**src/rtl/data_mem_axi_bridge.sv**
```systemverilog
// Bridges the CPU data-memory request/response handshake onto single-beat AXI4
// read and write transactions, with at most one transaction outstanding.
module data_mem_axi_bridge #(
  parameter int AXI_ADDR_WIDTH = 40
) (
  input  logic                      cpu_clk,
  input  logic                      cpu_reset_n,
  input  logic [31:0]               Address,
  input  logic                      MemWrite,
  input  logic                      MemRead,
  input  logic [31:0]               Write_data,
  input  logic [3:0]                Write_strb,
  output logic                      Mem_Req_Ready,
  output logic [31:0]               Read_data,
  output logic                      Read_data_Valid,
  input  logic                      Read_data_Ready,
  output logic [AXI_ADDR_WIDTH-1:0] cpu_mem_araddr,
  output logic                      cpu_mem_arvalid,
  input  logic                      cpu_mem_arready,
  output logic [2:0]                cpu_mem_arsize,
  output logic [1:0]                cpu_mem_arburst,
  output logic [7:0]                cpu_mem_arlen,
  input  logic [31:0]               cpu_mem_rdata,
  input  logic                      cpu_mem_rvalid,
  output logic                      cpu_mem_rready,
  input  logic                      cpu_mem_rlast,
  output logic [AXI_ADDR_WIDTH-1:0] cpu_mem_awaddr,
  output logic                      cpu_mem_awvalid,
  input  logic                      cpu_mem_awready,
  output logic [2:0]                cpu_mem_awsize,
  output logic [1:0]                cpu_mem_awburst,
  output logic [7:0]                cpu_mem_awlen,
  output logic [31:0]               cpu_mem_wdata,
  output logic [3:0]                cpu_mem_wstrb,
  output logic                      cpu_mem_wvalid,
  input  logic                      cpu_mem_wready,
  output logic                      cpu_mem_wlast,
  input  logic                      cpu_mem_bvalid,
  output logic                      cpu_mem_bready
);

  typedef enum logic [2:0] {
    IDLE,
    RD_AR,
    RD_R,
    RD_RSP,
    WR_REQ,
    WR_B
  } state_t;

  state_t      state;
  logic [31:2] addr;
  logic [31:0] wdata;
  logic [3:0]  wstrb;
  logic        aw_done;
  logic        w_done;
  logic        aw_fire;
  logic        w_fire;
  logic        unused_inputs;

  // rlast is redundant with a single-beat burst; byte offset is dropped by alignment
  assign unused_inputs = ^{cpu_mem_rlast, Address[1:0]};

  assign aw_fire = cpu_mem_awvalid && cpu_mem_awready;
  assign w_fire  = cpu_mem_wvalid && cpu_mem_wready;

  assign Mem_Req_Ready   = (state == IDLE);
  assign cpu_mem_araddr  = {{(AXI_ADDR_WIDTH-32){1'b0}}, addr, 2'b00};
  assign cpu_mem_awaddr  = {{(AXI_ADDR_WIDTH-32){1'b0}}, addr, 2'b00};
  assign cpu_mem_arsize  = 3'b010;
  assign cpu_mem_arburst = 2'b01;
  assign cpu_mem_arlen   = 8'd0;
  assign cpu_mem_awsize  = 3'b010;
  assign cpu_mem_awburst = 2'b01;
  assign cpu_mem_awlen   = 8'd0;
  assign cpu_mem_wdata   = wdata;
  assign cpu_mem_wstrb   = wstrb;
  assign cpu_mem_wlast   = 1'b1;

  always_ff @(posedge cpu_clk or negedge cpu_reset_n) begin
    if (!cpu_reset_n) begin
      state           <= IDLE;
      addr            <= '0;
      wdata           <= '0;
      wstrb           <= '0;
      aw_done         <= 1'b0;
      w_done          <= 1'b0;
      Read_data       <= '0;
      Read_data_Valid <= 1'b0;
      cpu_mem_arvalid <= 1'b0;
      cpu_mem_rready  <= 1'b0;
      cpu_mem_awvalid <= 1'b0;
      cpu_mem_wvalid  <= 1'b0;
      cpu_mem_bready  <= 1'b0;
    end else begin
      case (state)
        IDLE: begin
          // A simultaneous read request is left pending; the write wins
          if (MemWrite) begin
            addr            <= Address[31:2];
            wdata           <= Write_data;
            wstrb           <= Write_strb;
            aw_done         <= 1'b0;
            w_done          <= 1'b0;
            cpu_mem_awvalid <= 1'b1;
            cpu_mem_wvalid  <= 1'b1;
            state           <= WR_REQ;
          end else if (MemRead) begin
            addr            <= Address[31:2];
            cpu_mem_arvalid <= 1'b1;
            state           <= RD_AR;
          end
        end
        RD_AR: begin
          if (cpu_mem_arready) begin
            cpu_mem_arvalid <= 1'b0;
            cpu_mem_rready  <= 1'b1;
            state           <= RD_R;
          end
        end
        RD_R: begin
          if (cpu_mem_rvalid) begin
            cpu_mem_rready  <= 1'b0;
            Read_data       <= cpu_mem_rdata;
            Read_data_Valid <= 1'b1;
            state           <= RD_RSP;
          end
        end
        RD_RSP: begin
          if (Read_data_Ready) begin
            Read_data_Valid <= 1'b0;
            state           <= IDLE;
          end
        end
        WR_REQ: begin
          if (aw_fire) begin
            cpu_mem_awvalid <= 1'b0;
            aw_done         <= 1'b1;
          end
          if (w_fire) begin
            cpu_mem_wvalid <= 1'b0;
            w_done         <= 1'b1;
          end
          // Either channel may complete first; wait for the later of the two
          if ((aw_done || aw_fire) && (w_done || w_fire)) begin
            cpu_mem_bready <= 1'b1;
            state          <= WR_B;
          end
        end
        WR_B: begin
          if (cpu_mem_bvalid) begin
            cpu_mem_bready <= 1'b0;
            state          <= IDLE;
          end
        end
        default: state <= IDLE;
      endcase
    end
  end

endmodule

```
**config.mk**
```make
export PLATFORM = ihp-sg13g2
export DESIGN_NAME = data_mem_axi_bridge
export DESIGN_NICKNAME = d
export VERILOG_FILES = /design/src/rtl/data_mem_axi_bridge.sv
export SDC_FILE = /design/constraint.sdc
export NUM_CORES = 1
export LEC_CHECK = 0
export CORE_MARGIN = 24
export CORE_UTILIZATION = 55
export DETAILED_ROUTE_END_ITERATION = 6
export DONT_BUFFER_PORTS = 1
export GPL_TIMING_DRIVEN = 0
export PLACE_DENSITY = 0.85
export SYNTH_ARGS = -nofsm -noshare
export SYNTH_HDL_FRONTEND = slang
export SYNTH_SLANG_ARGS = --single-unit
```
**constraint.sdc**
```tcl
create_clock -name cpu_clk -period 0.83 [get_ports cpu_clk]
set_input_delay 0.083 -clock cpu_clk [delete_from_list [all_inputs] [get_ports cpu_clk]]
set_output_delay 0.083 -clock cpu_clk [all_outputs]
set_load 0.05 [all_outputs]
```
==> results of run 1 <==
cells in the final DEF (no fill, tap or decap), drive strengths merged:
master	netlist	final
a22oi	1	1
nor2b	4	4
tielo	1	42
dlygate4sd3	0	106
nand2b	3	3
mux2	99	99
nand3	2	2
nand2	9	9
buf	90	155
o21ai	8	8
inv	5	8
nor4	1	1
nor3	3	3
or4	1	1
tiehi	1	5
dfrbpq	109	109
nand3b	1	1
nor2	8	8
a21o	2	2
a221oi	1	1
or2	1	1
and2	2	2
a21oi	8	8
stage by stage:
step / hold WS (ns) / TNS (ns) / utilization, % / worst slack [ns] / cell area [sq um]
final: -0.150 / -43.09 / 86.0 / -0.540 / 12900
after global routing: -0.115 / -50.38 / 86.0 / -0.611 / 12900
after CTS: -0.116 / -41.48 / 84.5 / -0.530 / 12700
after global placement: 0.204 / -33.23 / 59.4 / -0.461 / 8890
after floorplan: 0.180 / -18.60 / - / -0.255 / 8890
after detailed placement: 0.209 / -62.12 / 60.0 / -0.892 / 8990
sequential cells by signal, summed over array words and instances (netlist names):
register and flops:
Read_data 32, Read_data_Valid 1, addr 30, aw_done 1, cpu_mem_arvalid 1, cpu_mem_awvalid 1, cpu_mem_bready 1, cpu_mem_rready 1
cpu_mem_wdata 32, cpu_mem_wstrb 4, cpu_mem_wvalid 1, state 3, w_done 1
power breakdown:
group / internal (mW) / switching, mW / total (mW)
clock: 1.63 / 1.31 / 2.94
sequential: 10.8 / 5.76 / 16.6
combinational: 4.19 / 3.02 / 7.21
kinds of logic (layout without fill, tap and decap cells):
kind of cell | after synthesis | in the layout | share of synthesized area, %
other | 2 | 47 | 0.172
buffers and inverters | 95 | 269 | 9.46
and+or+nand+nor | 35 | 35 | 3.65
muxes | 99 | 99 | 21.2
AOI/OAI and AO/OA | 20 | 20 | 2.32
DFF | 109 | 109 | 63.2
critical path, stage by stage, from the launching register on:
cell and delay (ns):
dfrbpq_2 0.19, nor3_2 0.43, nand2_2 0.15, buf_8 0.12, buf_16 0.08, buf_16 0.07
buf_16 0.07, mux2_1 0.14
timing repair:
item,CTS,global route
resized for setup,200,31
setup buffers,25,6
hold buffers,101,5
setup endpoints to repair,139,140
endpoints found under the hold margin,217,62
pin swaps,16,8
worst max-delay path by stage:
stage	end	cells past startpoint	slack, ns	startpoint
2_1_floorplan	cpu_mem_wdata[10]	5	-0.25	state[2]
3_3_place_gp	addr[10]	4	-0.46	state[0]
3_5_place_dp	cpu_mem_wdata[20]	7	-0.89	state[0]
4_1_cts	cpu_mem_wdata[20]	7	-0.53	state[2]
5_1_grt	cpu_mem_wdata[29]	7	-0.61	state[2]
6_report	cpu_mem_wdata[29]	7	-0.54	state[2]
layout make-up:
class | instances | area, sq um | area share, %
Buffer | 87 | 1350 | 10.5
Clock buffer | 29 | 479 | 3.72
Clock inverter | 3 | 16.3 | 0.127
Inverter | 5 | 29.0 | 0.225
Multi-Input combinational cell | 154 | 2370 | 18.4
Sequential cell | 109 | 5410 | 42.0
Tie cell | 47 | 341 | 2.65
Timing Repair Buffer | 145 | 2890 | 22.4
per-layer routing:
metal   part of all wire, %  vias to the layer above  global-route usage, %
Metal5                0.012                        -                      0
Metal4                  1.6                        2                  0.123
Metal3                   39                       82                   15.1
Metal2                   60                     1750                   31.3
Metal1                    -                     1620                      -
==> run metrics, run 1 <==
run status=finished, violations left; failing checks=negative hold slack, max-fanout violations, negative setup slack; Max VDD drop=between 30 and 40 mV; Area Growth Syn to Fin=52.3%; hold crit path type=input pin to asynchronous set/reset pin; CTS Sinks=109; grt ovf=0; Leakage=about 300 nW; Metal3 routed wirelength=9860 um; post-synth top area share=63.2%; GRT Resource Usage Total=between 10% and 20%; yosys warns=1; vias in the first global route=approximately 3600; row cnt=32; IO Pins=~300; routed via count=approximately 3500; RSZ-0062 raised after global routing=true; DRC violations left=0; Initial Util=~56%; fillcell total=roughly 400; Detailed Place HPWL=between 15000 and 20000 um; Worst Setup End Kind=register; antenna violations before repair=0; area of the core=between 10000 and 15000 sq um; count of cell types in the netlist=27; part of the Yosys area used for sequential elements=a little over three fifths; most frequent cell after synthesis=dfrbpq_1; n_taps=0; H-Tree Depth=4; PortBufs=0; slew at the pin closest to its max-slew limit=about 0.53 ns; Reg2Reg Depth=7; Routed WL=25500 um; largest fanout on the critical path=8; Final Hold Fails=109; Total Power=between 20 and 30 mW; antenna viol nets, final=0; clock-pin transition on the worst setup and hold timing paths=~0.040 ns; Post-synth top cells=109 x dfrbpq_1, 99 x mux2_1, 77 x buf_1; synth top area cells=dfrbpq_1 63%, mux2_1 21%, buf_1 6.6%; ant diodes=0; max_slew headroom=between 70% and 80%; pins over their fanout limit=1; DP Cell Count=approximately 420; final setup margin=-0.540 ns; Clk Latency, worst-skew pair=~0.34 ns; Yosys reg bits=between 100 and 150; Layout Cells excl Fill=579; Post-Syn Area=approximately 8500 sq um; Setup violations, final=roughly 140; Routed WL per cell=roughly 44 um; Startpoint Class=register; CP arrival=roughly 1.6 ns; CTS tree=built; Metal4 WL=399 um; Worst Skew=0.00411 ns; crit path time final=about 1.4 ns; Die Width=between 150 and 200 um; wl on Metal2=15200 um; Syn Area/Cell=between 20 and 25 sq um; Tcrit/Tclk final=165%; fmax=730 MHz; Num CTS Buffers=17; Clock Tree Root=buf_4; Final nets=a little under 700; WS Path Type=register to register; DIE AREA=between 20000 and 30000 sq um; share of layout cells above drive strength 1=24.9%; CTS Buffer Depth=2; Crit path required time=1.05 ns; Hold Slack=-0.150 ns; largest net degree at the start of global routing=110; TritonRoute pass-1 iters=4; first-pass GRT wire length=approximately 35000 um; post-synth top area cell=dfrbpq_1; Final Slew Violations=0; Die H=172 um; MaxCap Viol Count=0; Worst R2R End=cpu_mem_wdata[29]; worst reg2reg path startpoint=state[2]; Vias/cell=5.97; pwr/cell area=~2100 nW/um^2; R2R Setup Slk=-0.54 ns; iteration-0 DRC count of the detailed router=~180; Top FF cell, synth=dfrbpq_1; Cells after Synth=360; RePlAce Congestion=between 0.5 and 0.6
No activity file was read; power rests on OpenSTA's default activity.
==> run 2: changes to the inputs <==
Settings changed: CORE_UTILIZATION 55 to 60, PLACE_DENSITY 0.85 to 0.88.
Clock period 0.83 ns to 1.55 ns, I/O delays scaled along.
==> run 2 against run 1 <==
The flow finishes with violations (negative hold slack, max-fanout violations). Die area shrank 6.0%. Sequential share of layout area increased by 6.3 points. Maximum frequency decreased by 5.2%. Sequential power decreased by 48%. Combinational power decreased by 63%. Hold slack improved by 0.085 ns.
==> run metrics, run 2 (same netlist as run 1, synthesis figures left out) <==
run status=finished, violations left (unchanged); failing checks=negative hold slack, max-fanout violations (was negative hold slack, max-fanout violations, negative setup slack); Seq pwr share=67.8% (was 62.0%); MaxCap Viol Count=0 (unchanged); DRC violations left=0 (unchanged); TNS Setup=0 ns (was -43.09 ns); Setup violations, final=0 (was 135); R2R Setup Slk=0.10 ns (was -0.54 ns); Area Growth Syn to Fin=30.9% (was 52.3%); final setup margin=0.105 ns (was -0.540 ns); Routed WL=23300 um (was 25500 um); Storage cell area=5340 sq um (was 5410 sq um); RSZ-0062 raised after global routing=false (was true); Worst Skew=0.00356 ns (was 0.00411 ns); vias in the first global route=3371 (was 3583); Leakage=267 nW (was 304 nW); Tcrit/Tclk final=93.2% (was 165%); GRT Resource Usage Total=10.7% (was 11.2%); largest net degree at the start of global routing=110 (unchanged); Detailed Place HPWL=16600 um (was 15900 um); Routed WL per cell=42.5 um (was 44.0 um); grt ovf=0 (unchanged); Total Power=12.8 mW (was 26.7 mW); fillcell total=392 (unchanged); pins over their fanout limit=1 (unchanged); routed via count=3218 (was 3454); Clk pwr share=11.2% (was 11.0%); Worst Setup End Kind=register (unchanged); internal cell power=7.72 mW (was 16.6 mW); CTS Buffer Depth=2 (unchanged); TritonRoute pass-1 iters=4 (unchanged); Sw Share=39.8% (was 37.8%); max_slew headroom=82.1% (was 79.0%); H-Tree Depth=4 (unchanged); Max VDD drop=18.4 mV (was 36.5 mV); antenna viol nets, final=0 (unchanged); CTS tree=built (unchanged); Die H=167 um (was 172 um); fmax=692 MHz (was 730 MHz); Slowest Stage Delay on Critical Path=0.22 ns (was 0.43 ns); IO Pins=293 (unchanged); slew at the pin closest to its max-slew limit=0.449 ns (was 0.526 ns); Final Core Density=82.3% (was 86.0%); area of the core=13400 sq um (was 15000 sq um); largest fanout on the critical path=8 (unchanged); Crit path required time=1.76 ns (was 1.05 ns); row cnt=30 (was 32); pwr/cell area=1160 nW/um^2 (was 2070 nW/um^2); DIE AREA=27800 sq um (was 29600 sq um); Final Slew Violations=0 (unchanged); RePlAce Congestion=0.600 (was 0.596); clock-pin transition on the worst setup and hold timing paths=0.04 ns (about the same); Vias/cell=5.88 (was 5.97); n_taps=0 (unchanged); Clock Tree Root=buf_4 (unchanged); Final Hold Fails=99 (was 109); Switch Pwr=5.10 mW (was 10.1 mW); Final nets=657 (was 677); first-pass GRT wire length=31600 um (was 34500 um); Num CTS Buffers=17 (unchanged); Slowest-stage cell, CP=mux2_1 (was nor3_2); WS Path Type=register to register (unchanged); hold crit path type=input pin to asynchronous set/reset pin (unchanged); ant diodes=0 (unchanged); CTS Sinks=109 (unchanged); Comb pwr share=21.0% (was 27.0%); most common cell after layout, fill and taps aside=dfrbpq_1 (was dlygate4sd3_1); Cell Chain, Critical Path=buf_8 -> buf_1 -> nand2b_1 -> nor2_2 -> buf_8 -> buf_1 -> mux2_1 (was nor3_2 -> nand2_2 -> buf_8 -> buf_16 -> buf_16 -> buf_16 -> mux2_1); most frequent cells in the layout=109 x dfrbpq_1, 108 x dlygate4sd3_1, 99 x mux2_1, 85 x buf_1, 42 x tielo (was 106 x dlygate4sd3_1, 99 x mux2_1, 73 x dfrbpq_1, 64 x buf_1, 61 x buf_8); Hold Slack=-0.0646 ns (was -0.150 ns); pre-CTS WS=-0.0792 ns (was -0.892 ns); antenna violations before repair=0 (unchanged); critical path's top delay family=buffers and inverters (was simple AND/OR/NAND/NOR gates); share of layout cells above drive strength 1=6.95% (was 24.9%); Initial Util=62.9% (was 56.4%); crit path time final=1.45 ns (was 1.37 ns); CP arrival=1.65 ns (was 1.59 ns); Startpoint Class=register (unchanged); Clk Latency, worst-skew pair=0.33 ns (was 0.34 ns); iteration-0 DRC count of the detailed router=236 (was 182); Buf/Inv on CP=4 (unchanged); Die Width=167 um (was 172 um); area of the multi-input gates=2300 sq um (was 2370 sq um); PortBufs=0 (unchanged)
==> run 2: path summary, 6_finish.rpt <==
path / from / end / cells past startpoint
min reg2reg: aw_done / aw_done / 2
min in group cpu_clk: cpu_mem_arready / state[1] / 3
min: cpu_reset_n / Read_data[28] / 0
max: state[1] / Read_data[7] / 7
max in group asynchronous: cpu_reset_n / cpu_mem_wdata[6] / 1
max reg2reg: state[1] / Read_data[7] / 7
==> run 2: power by group through the flow <==
stage / combinational [mW] / sequential, mW / clock [mW]
3_3_place_gp: 2.30 / 8.67 / 0
3_5_place_dp: 2.40 / 8.71 / 0
4_1_cts: 2.60 / 8.67 / 1.43
2_1_floorplan: 2.12 / 8.27 / 0
6_report: 2.69 / 8.69 / 1.44
5_1_grt: 2.85 / 8.81 / 1.56
==> run 2: per-layer routing <==
| layer | track usage [%] | routed length, um |
|---|---|---|
| Metal5 | 0 | 3 |
| Metal3 | 15.2 | 9310 |
| Metal2 | 28.7 | 13600 |
| Metal4 | 0.223 | 382 |
==> run 2: cell type report <==
cell class	count	area share, %
plain buffers	90	6.98
clock buffers	17	3.54
clock inverters	3	0.147
inverters	5	0.246
multi-input cells	154	20.8
flip-flops and latches	109	48.2
tie cells	47	3.08
repair buffers	122	17.0
==> run 2: worst reg2reg max path: cells and delay by family, from the launching register on <==
| family | cells | stage delay [ns] |
|---|---|---|
| muxes | 1 | 0.22 |
| buffers and inverters | 4 | 0.57 |
| and+or+nand+nor | 2 | 0.32 |
| DFF | 1 | 0.21 |
==> run 2: what timing repair did <==
action | in CTS | in global routing
setup endpoints to repair | 24 | 53
hold endpoints to repair | 137 | 14
setup buffers | 0 | 1
gates resized for setup | 4 | 2
hold buffers | 101 | 7
pin swaps | 1 | 2
==> run 2: stage by stage <==
stage / cells / cell area [sq um]
2_1_floorplan: 405 / 8780
3_3_place_gp: 405 / 8780
3_5_place_dp: 418 / 8880
4_1_cts: 539 / 10900
5_1_grt: 547 / 11100
6_report: 547 / 11100
==> run 3: changes to the inputs <==
Settings changed: CORE_ASPECT_RATIO set to 0.75.
==> run 3 against run 2 <==
The flow still finishes with violations (negative hold slack, max-fanout violations). Register-to-register slack worse by 0.08 ns. Clock power is 3% higher. Largest power group unchanged. Global-route usage is 0.41 points higher. Die area is 0.42% higher. Cell area is 1.0% higher. Hold slack better by 0.0055 ns. Critical path type unchanged. Highest routed layer unchanged. Largest cell class unchanged. Maximum frequency is 5.0% lower. Critical path depth stayed put. Sequential power hardly changed. Setup slack worse by 0.077 ns. Total power is 1.7% higher.
==> run metrics, run 3 (same netlist as run 1, synthesis figures left out) <==
Detailed Place HPWL=16900 um (was 16600 um); TritonRoute pass-1 iters=4 (unchanged); critical path's top delay family=buffers and inverters (unchanged); fmax=657 MHz (was 692 MHz); Crit path required time=1.77 ns (was 1.76 ns); failing checks=negative hold slack, max-fanout violations (unchanged); CTS Buffer Depth=2 (unchanged); Leakage=264 nW (was 267 nW); CTS Sinks=109 (unchanged); ant diodes=0 (unchanged); run status=finished, violations left (unchanged); Routed WL per cell=46.5 um (was 42.5 um); grt ovf=0 (unchanged); iteration-0 DRC count of the detailed router=299 (was 236); Switch Pwr=5.29 mW (was 5.10 mW); DIE AREA=27900 sq um (was 27800 sq um); MaxCap Viol Count=0 (unchanged); GRT Resource Usage Total=11.1% (was 10.7%); fillcell total=378 (was 392); Final Core Density=83.2% (was 82.3%); largest net degree at the start of global routing=73 (was 110); Area Growth Syn to Fin=32.3% (was 30.9%); DRC violations left=0 (unchanged); area of the core=13400 sq um (unchanged); Max VDD drop=19.1 mV (was 18.4 mV); first-pass GRT wire length=32400 um (was 31600 um); CTS tree=built (unchanged); Hold Slack=-0.0591 ns (was -0.0646 ns); finished layout cell area=11200 sq um (was 11100 sq um); PortBufs=0 (unchanged); most common cell after layout, fill and taps aside=dfrbpq_1 (unchanged); pwr/cell area=1170 nW/um^2 (was 1160 nW/um^2); wl on Metal2=14500 um (was 13600 um); clock-pin transition on the worst setup and hold timing paths=0.04 ns (about the same); share of layout cells above drive strength 1=7.55% (was 6.95%); Clock Tree Root=buf_4 (unchanged); final setup margin=0.0281 ns (was 0.105 ns); crit path time final=1.52 ns (was 1.45 ns); H-Tree Depth=4 (unchanged); Layout Cells excl Fill=556 (was 547); Num CTS Buffers=17 (unchanged); WS Path Type=register to register (unchanged); pins over their fanout limit=1 (unchanged); IO Pins=293 (unchanged); RePlAce Congestion=0.642 (was 0.600); Die Width=185 um (was 167 um); most frequent cells in the layout=109 x dfrbpq_1, 108 x dlygate4sd3_1, 99 x mux2_1, 93 x buf_1, 42 x tielo (was 109 x dfrbpq_1, 108 x dlygate4sd3_1, 99 x mux2_1, 85 x buf_1, 42 x tielo); row cnt=26 (was 30); Clk pwr share=11.3% (was 11.2%); DP Cell Count=418 (unchanged); n_taps=0 (unchanged); Metal4 WL=1090 um (was 382 um); Total Power=13.0 mW (was 12.8 mW); Routed WL=25800 um (was 23300 um); hold crit path type=input pin to asynchronous set/reset pin (unchanged); Final Hold Fails=69 (was 99); slew at the pin closest to its max-slew limit=0.493 ns (was 0.449 ns); internal cell power=7.75 mW (was 7.72 mW); routed via count=3469 (was 3218); Final Slew Violations=0 (unchanged); Slowest Stage Delay on Critical Path=0.38 ns (was 0.22 ns); Startpoint Class=register (unchanged); antenna viol nets, final=0 (unchanged); Worst Skew=0.00549 ns (was 0.00356 ns); Vias/cell=6.24 (was 5.88); Cell Chain, Critical Path=buf_8 -> buf_1 -> nand2b_2 -> nor2_2 -> nand3_1 -> a21oi_2 -> dlygate4sd3_1 (was buf_8 -> buf_1 -> nand2b_1 -> nor2_2 -> buf_8 -> buf_1 -> mux2_1); Buf/Inv on CP=3 (was 4); pre-CTS WS=-0.114 ns (was -0.0792 ns); Clk Latency, worst-skew pair=0.34 ns (was 0.33 ns); Setup violations, final=0 (unchanged); DP Area=8880 sq um (unchanged); largest fanout on the critical path=8 (unchanged); Die H=151 um (was 167 um); Metal3 routed wirelength=10200 um (was 9310 um); Seq pwr share=66.9% (was 67.8%); vias in the first global route=3411 (was 3371); Initial Util=62.9% (unchanged); max_slew headroom=80.4% (was 82.1%); Comb pwr share=21.8% (was 21.0%); TNS Setup=0 ns (unchanged); antenna violations before repair=0 (unchanged); Final nets=666 (was 657); CP arrival=1.74 ns (was 1.65 ns); Tcrit/Tclk final=98.2% (was 93.2%); Sw Share=40.6% (was 39.8%); Slowest-stage cell, CP=dlygate4sd3_1 (was mux2_1); Worst Setup End Kind=register (unchanged)
## run 3: changes by cell type in the layout (fill, tap and decap cells not counted), sizes merged
cell	previous run	this run
buf	121	130
## run 3: path summary, 6_finish.rpt
path / to / startpoint / cells after the start / slack [ns]
max: aw_done / state[1] / 7 / 0.03
min: w_done / cpu_reset_n / 0 / -0.06
max reg2reg: aw_done / state[1] / 7 / 0.03
min reg2reg: cpu_mem_rready / state[1] / 2 / 0.39
max in group asynchronous: addr[13] / cpu_reset_n / 4 / 0.52
min in group cpu_clk: cpu_mem_arvalid / MemWrite / 3 / 0.02
## run 3: final cells by class
class	count	area, sq um	area share (%)
buffer	90	773	6.91
clock buffer	17	392	3.50
clock inverter	3	16.3	0.146
inverter	5	27.2	0.243
multi-input combinational	154	2320	20.7
sequential	109	5340	47.7
tie	47	341	3.05
timing repair buffer	131	1980	17.7
## run 3: layer usage
layer | GRT usage, % | vias up | share of wire (%)
Metal4 | 0.315 | 4 | 4.2
Metal5 | 0 | - | 0.031
Metal2 | 29.7 | 1742 | 56
Metal3 | 16.0 | 139 | 40
Metal1 | - | 1584 | -
## run 3: timing repair
action	CTS	global route
setup endpoints to repair	24	65
setup buffers	0	3
endpoints found under the hold margin	143	6
gates resized for setup	4	8
pin swaps	1	4
gates cloned	0	0
hold buffers	101	7
## run 3: power groups by stage
stage | combinational [mW] | sequential (mW) | clock [mW]
after floorplan | 2.12 | 8.27 | 0
after global placement | 2.31 | 8.66 | 0
after detailed placement | 2.42 | 8.70 | 0
after CTS | 2.64 | 8.67 | 1.45
after global routing | 2.97 | 8.84 | 1.58
final | 2.84 | 8.72 | 1.48
